**config.mk**
```make
export PLATFORM = ihp-sg13g2
export DESIGN_NAME = apb_regbank_flat
export DESIGN_NICKNAME = d
export VERILOG_FILES = /design/src/rtl/apb_regbank_if.sv /design/src/rtl/apb_regbank.sv /design/src/flat_wrapper.sv
export SDC_FILE = /design/constraint.sdc
export NUM_CORES = 1
export LEC_CHECK = 0
export ABC_CLOCK_PERIOD_IN_PS = 2400
export BUFFER_PORTS_ARGS = -buffer_cell sg13g2_buf_4
export CAP_MARGIN = 25
export CORE_MARGIN = 17
export CORE_UTILIZATION = 60
export CTS_BUF_LIST = sg13g2_buf_8
export DETAILED_ROUTE_END_ITERATION = 10
export PLACE_DENSITY_LB_ADDON = 0.15
export SETUP_SLACK_MARGIN = 0.4
export SKIP_LAST_GASP = 1
export SLEW_MARGIN = 10
export SYNTH_ARGS = -nofsm -noshare
export SYNTH_HDL_FRONTEND = slang
export SYNTH_SLANG_ARGS = --single-unit
```
**constraint.sdc**
```tcl
create_clock -name PCLK -period 2.4 [get_ports PCLK]
set_input_delay 0.24 -clock PCLK [delete_from_list [all_inputs] [get_ports PCLK]]
set_output_delay 0.24 -clock PCLK [all_outputs]
set_load 0.05 [all_outputs]
```
**src/rtl/apb_regbank_if.sv**
```systemverilog
// APB bus signals between a requester and the apb_regbank register file.
interface apb_regbank_if #(
   parameter int ADDR_W = 8,
   parameter int DATA_W = 32
);
   logic                  PSEL;
   logic                  PENABLE;
   logic                  PWRITE;
   logic [ADDR_W-1:0]     PADDR;
   logic [DATA_W-1:0]     PWDATA;
   logic [DATA_W/8-1:0]   PSTRB;
   logic [DATA_W-1:0]     PRDATA;
   logic                  PREADY;
   logic                  PSLVERR;

   modport master (
      output PSEL, PENABLE, PWRITE, PADDR, PWDATA, PSTRB,
      input  PRDATA, PREADY, PSLVERR
   );

   modport slave (
      input  PSEL, PENABLE, PWRITE, PADDR, PWDATA, PSTRB,
      output PRDATA, PREADY, PSLVERR
   );
endinterface

```
**src/rtl/apb_regbank.sv**
```systemverilog
// APB slave exposing NUM_REGS byte-strobed registers with error decode.
// Optional wait states are built in when APB_REGBANK_WAIT_EN is defined.
//
// state  | meaning
// IDLE   | no transfer; waiting for a setup phase (PSEL=1, PENABLE=0)
// SETUP  | address captured; moves to ACCESS next cycle
// ACCESS | completes when PREADY=1, abandoned when PSEL drops
module apb_regbank #(
   parameter int ADDR_W      = 8,
   parameter int DATA_W      = 32,
   parameter int NUM_REGS    = 16,
   parameter int WAIT_CYCLES = 2
) (
   input logic            PCLK,
   input logic            PRESETn,
   apb_regbank_if.slave   bus
);
   localparam int BYTES = DATA_W / 8;
   localparam int AL    = $clog2(BYTES);
   localparam int IDX_W = (NUM_REGS > 1) ? $clog2(NUM_REGS) : 1;

   if (DATA_W != 8 && DATA_W != 16 && DATA_W != 32) begin : g_bad_data_w
      $error("apb_regbank: DATA_W must be 8, 16 or 32");
   end
   if (WAIT_CYCLES < 0 || WAIT_CYCLES > 15) begin : g_bad_wait
      $error("apb_regbank: WAIT_CYCLES must be 0..15");
   end

   typedef enum logic [1:0] {IDLE, SETUP, ACCESS} state_t;

   state_t              state;
   state_t              state_nxt;
   logic [ADDR_W-1:0]   addr_q;
   logic [ADDR_W-1:0]   idx_full;
   logic [IDX_W-1:0]    idx;
   logic                addr_err;
   logic                cnt_zero;
   logic                ready;
   logic                do_write;
   logic [DATA_W-1:0]   regs [NUM_REGS];

   always_ff @(posedge PCLK or negedge PRESETn) begin
      if (!PRESETn) state <= IDLE;
      else          state <= state_nxt;
   end

   always_comb begin
      state_nxt = state;
      unique case (state)
         IDLE:    if (bus.PSEL && !bus.PENABLE) state_nxt = SETUP;
         SETUP:   state_nxt = ACCESS;
         ACCESS:  if (!bus.PSEL || ready) state_nxt = IDLE;
         default: state_nxt = IDLE;
      endcase
   end

   always_ff @(posedge PCLK or negedge PRESETn) begin
      if (!PRESETn)            addr_q <= '0;
      else if (state == SETUP) addr_q <= bus.PADDR;
   end

`ifdef APB_REGBANK_WAIT_EN
   logic [3:0] wait_cnt;

   // Loaded on SETUP->ACCESS so the stall count restarts for every transfer.
   always_ff @(posedge PCLK or negedge PRESETn) begin
      if (!PRESETn)
         wait_cnt <= '0;
      else if (state == SETUP)
         wait_cnt <= 4'(WAIT_CYCLES);
      else if (state == ACCESS && wait_cnt != '0)
         wait_cnt <= wait_cnt - 4'd1;
   end

   assign cnt_zero = (wait_cnt == '0);
`else
   assign cnt_zero = 1'b1;
`endif

   assign idx_full = addr_q >> AL;
   assign idx      = idx_full[IDX_W-1:0];
   assign addr_err = ((addr_q & ADDR_W'(BYTES - 1)) != '0)
                  || (32'(idx_full) >= 32'(NUM_REGS));

   assign ready    = (state == ACCESS) && bus.PSEL && bus.PENABLE && cnt_zero;
   assign do_write = ready && bus.PWRITE && !addr_err;

   always_ff @(posedge PCLK or negedge PRESETn) begin
      if (!PRESETn) begin
         for (int i = 0; i < NUM_REGS; i++) regs[i] <= '0;
      end else if (do_write) begin
         for (int b = 0; b < BYTES; b++) begin
            if (bus.PSTRB[b]) regs[idx][b*8 +: 8] <= bus.PWDATA[b*8 +: 8];
         end
      end
   end

   assign bus.PREADY  = ready;
   assign bus.PSLVERR = ready && addr_err;
   assign bus.PRDATA  = (ready && !bus.PWRITE && !addr_err) ? regs[idx] : '0;
endmodule
```
**src/flat_wrapper.sv**
```systemverilog
// flat-port wrapper written by rule: the top's interface ports become plain ports
module apb_regbank_flat 
#(
   parameter int ADDR_W      = 8,
   parameter int DATA_W      = 32,
   parameter int NUM_REGS    = 16,
   parameter int WAIT_CYCLES = 2
)
  (PCLK, PRESETn, bus_PSEL, bus_PENABLE, bus_PWRITE, bus_PADDR, bus_PWDATA, bus_PSTRB, bus_PRDATA, bus_PREADY, bus_PSLVERR);
  apb_regbank_if #(.ADDR_W(ADDR_W), .DATA_W(DATA_W)) bus_i ();
  input logic PCLK;
  input logic PRESETn;
  input wire logic [$bits(bus_i.PSEL)-1:0] bus_PSEL;
  input wire logic [$bits(bus_i.PENABLE)-1:0] bus_PENABLE;
  input wire logic [$bits(bus_i.PWRITE)-1:0] bus_PWRITE;
  input wire logic [$bits(bus_i.PADDR)-1:0] bus_PADDR;
  input wire logic [$bits(bus_i.PWDATA)-1:0] bus_PWDATA;
  input wire logic [$bits(bus_i.PSTRB)-1:0] bus_PSTRB;
  output wire logic [$bits(bus_i.PRDATA)-1:0] bus_PRDATA;
  output wire logic [$bits(bus_i.PREADY)-1:0] bus_PREADY;
  output wire logic [$bits(bus_i.PSLVERR)-1:0] bus_PSLVERR;
  assign bus_i.PSEL = bus_PSEL;
  assign bus_i.PENABLE = bus_PENABLE;
  assign bus_i.PWRITE = bus_PWRITE;
  assign bus_i.PADDR = bus_PADDR;
  assign bus_i.PWDATA = bus_PWDATA;
  assign bus_i.PSTRB = bus_PSTRB;
  assign bus_PRDATA = bus_i.PRDATA;
  assign bus_PREADY = bus_i.PREADY;
  assign bus_PSLVERR = bus_i.PSLVERR;
  apb_regbank #(.ADDR_W(ADDR_W), .DATA_W(DATA_W), .NUM_REGS(NUM_REGS), .WAIT_CYCLES(WAIT_CYCLES)) u_core (.PCLK(PCLK), .PRESETn(PRESETn), .bus(bus_i));
endmodule
```
==> impl_results.md <==
* RSZ-0062 raised after global routing: true
* Largest net degree at the start of global routing at 17
* Data required, critical path at approximately 2.6 ns
* Core area at 0.0745 sq mm
* DIE AREA at 0.0950 sq mm
* Fmax at about 520 MHz
* I/O pin count at a little over 80
* Post-layout minimum cycle time at ~1.9 ns
* Final Total Pwr at between 15 and 20 mW
* Die Ht at 308 um
* H-tree depth at 4
* R2r worst-path depth at 9
* Worst path most repeated cell: buf_1
* Worst r2r dst: u_core.regs[269]
* Worst Setup EP: u_core.regs[269]
* Setup TNS at 0 ns
* Setup slack after layout at roughly 0.48 ns
* Critical Path AT at 2.16 ns
* Pre-antenna DRT Iters at 5
* Area grow syn2layout at 9.29%
* Mux cell area share after synthesis at 0.329
* Die W at 308 um
* Worst flop-to-flop path startpoint: u_core.state[0]
* Compound-Gate Fraction of Synth Area at 0.0137
* TritonCTS Sinks at between 500 and 600
* Global-route wire length before repair at about 120 mm
* Later-pin clock latency in the skew report at approximately 0.36 ns
* Reg2Reg Setup Slack at approximately 0.48 ns
* TritonCTS clock tree: built
* Ant. Diodes at 0
* Share of the yosys chip area belonging to registers at 0.567
* Initial Util at 0.606
* Yosys cell types at 31
* Slew Viols, Final at 0
* Drc violations at 0
* Worst setup SP type: flip-flop
* Commonest cells after routing, fill and taps aside: 548 x mux2_1, 517 x dfrbpq_1, 235 x buf_1, 128 x mux4_1, 116 x buf_8
* Tap cells at 0
* Power per Cell Area at slightly below 400 mW/mm^2
* Setup crit end kind: flip-flop
* CTS root buf: buf_8
* Placement Cell Area at between 0.04 and 0.05 sq mm
* Fin crit share at 0.800
* Gr ovfl total at 0
* Leakage at around 1900 nW
* Main combinational cell family by area after synthesis: multiplexers
* Outcome: finished with violations
* Synth Instances at 1657
* Post-layout util at 0.662
* Inserted Clock Buffers at between 80 and 90
* Final hold vios at 0
* VDD IR max at 4570 uV
* Relative slew slack at 0.756
* Failing checks: fanout limit
* DR vias/cell at about 7.3
* HP Start: bus_PADDR[2]
* Worst-path cell chain: nand3b_1 -> buf_4 -> buf_2 -> buf_1 -> buf_1 -> buf_1 -> or4_1 -> nor2_2 -> mux2_1
* Dpl hpwl at 55.6 mm
* Fin area at between 0.04 and 0.05 sq mm
* Pins over their fanout limit at 1
* Avg Inst Size Synth at between 20 and 30 sq um
* Synth Net Count at between 1500 and 2000
* Final net count at 1987
* Fraction of layout cells with a size suffix above 1 at 0.155
* Worst hold path type: in2reg
* CTS clk-pin slew, worst paths at around 0.030 ns
* Antenna-violating nets left at 0
* Most common cell after layout, fill and taps aside: mux2_1
* DR vias at around 14000
* # setup viols final at 0
* Xor/xnor cell area share of the yosys netlist at 0
* IO buf count at 82
* CP max stage delay at 0.37 ns
* Synthesis warning total at 1
* # Max-Cap Violations at 0
* Measured slew at the worst slew-check pin at approximately 0.61 ns
* Detailed Route WL at just over 80 mm
* Row cnt at 72
* DP Worst Slack at roughly 0.31 ns
* Crit path launch: u_core.state[0]
* Number of global-route vias before repair at between 15000 and 20000
* Register bit count reported by yosys at approximately 520
* Critical path class: reg2reg
* Mapped cell area at between 0.04 and 0.05 sq mm
* Drt wl/cell at around 41 um
* Initial antenna violation count at 0
* Final GP Congestion at ~0.47
* Critical Path Fanout Max at 8
* Top FF cell, synth: dfrbpq_1
* Bufs on Longest Clock Path at 3
* Crit-path slowest cell: nor2_2
* Total GRT Usage at 0.110
* Worst clock skew at 0.00900 ns
* Post-synthesis simple-gate area fraction at 0.0383
* Initial drt markers at 660
report_power, final:
group	switching, mW	internal (mW)	total [mW]
Sequential	0.0588	11.9	12.0
Clock	2.22	2.97	5.19
Combinational	0.943	1.52	2.46
Total	3.22	16.4	19.6
per-layer routing:
metal,vias up,global-route usage,routed length (um)
Metal4,4,0,1090
Metal3,162,0.185,37500
Metal5,-,0,12
Metal2,6950,0.263,41900
Metal1,7191,-,-
registers in the layout, indices dropped and copies added (netlist names):
register       count
u_core.regs      512
u_core.addr_q      8
u_core.state       2
critical path, delay by kind of cell (launching register included):
kind / cells / cell delay (ns)
AND/OR/NAND/NOR: 3 / 0.75
buffers and inverters: 5 / 0.61
multiplexers: 1 / 0.25
flip-flops: 1 / 0.19
worst min-delay path by stage:
stage | to | depth (start not counted)
3_5_place_dp | u_core.state[0] | 1
3_3_place_gp | u_core.state[0] | 1
6_report | u_core.addr_q[2] | 3
5_1_grt | u_core.addr_q[3] | 3
4_1_cts | u_core.state[0] | 3
2_1_floorplan | u_core.state[0] | 1
stage by stage:
| step | hold WS [ns] | instances |
|---|---|---|
| 2_1_floorplan | 0.247 | 1657 |
| 3_3_place_gp | 0.269 | 1832 |
| 3_5_place_dp | 0.267 | 1832 |
| 4_1_cts | 0.0165 | 1940 |
| 5_1_grt | 0.0166 | 1951 |
| 6_report | 0.0618 | 1951 |
cell type report:
class / count / area (sq um)
timing repair buffer: 407 / 4170
clock inverter: 1 / 18.1
sequential: 522 / 25600
clock buffer: 97 / 2290
fill: 3116 / 25200
multi-input combinational: 919 / 17200
inverter: 5 / 34.5
synth_stat cells, types with 4 or more instances:
cell      number  share of area
or4_1          4         0.0013
o21ai_1       36         0.0072
dfrbpq_1     522           0.57
nand2_1       12         0.0019
nor2_2         8         0.0019
nor3_2         4         0.0014
and4_1         7         0.0023
nor3_1         4        0.00080
nor4_1         4        0.00097
buf_1         80          0.013
mux4_1       128           0.11
and2_1        39         0.0078
buf_8         10         0.0052
buf_2         50          0.010
inv_1          4        0.00048
a21oi_1       32         0.0064
nand3_1       72          0.014
buf_4         70          0.023
mux2_1       548           0.22
cell families (layout without fill, tap and decap cells):
logic type / after synthesis / after routing
flops: 522 / 522
buf+inv: 216 / 510
mux: 676 / 676
simple gates: 175 / 175
compound gates: 68 / 68
repair_timing:
action                                 CTS  global route
pin swaps                                4            12
setup buffers                            9            11
gates resized for setup                 61            56
endpoints found under the hold margin    1             0
hold buffers                             1             0
setup endpoints to repair               32           128
Note: power is estimated with default switching activity, not from simulation.
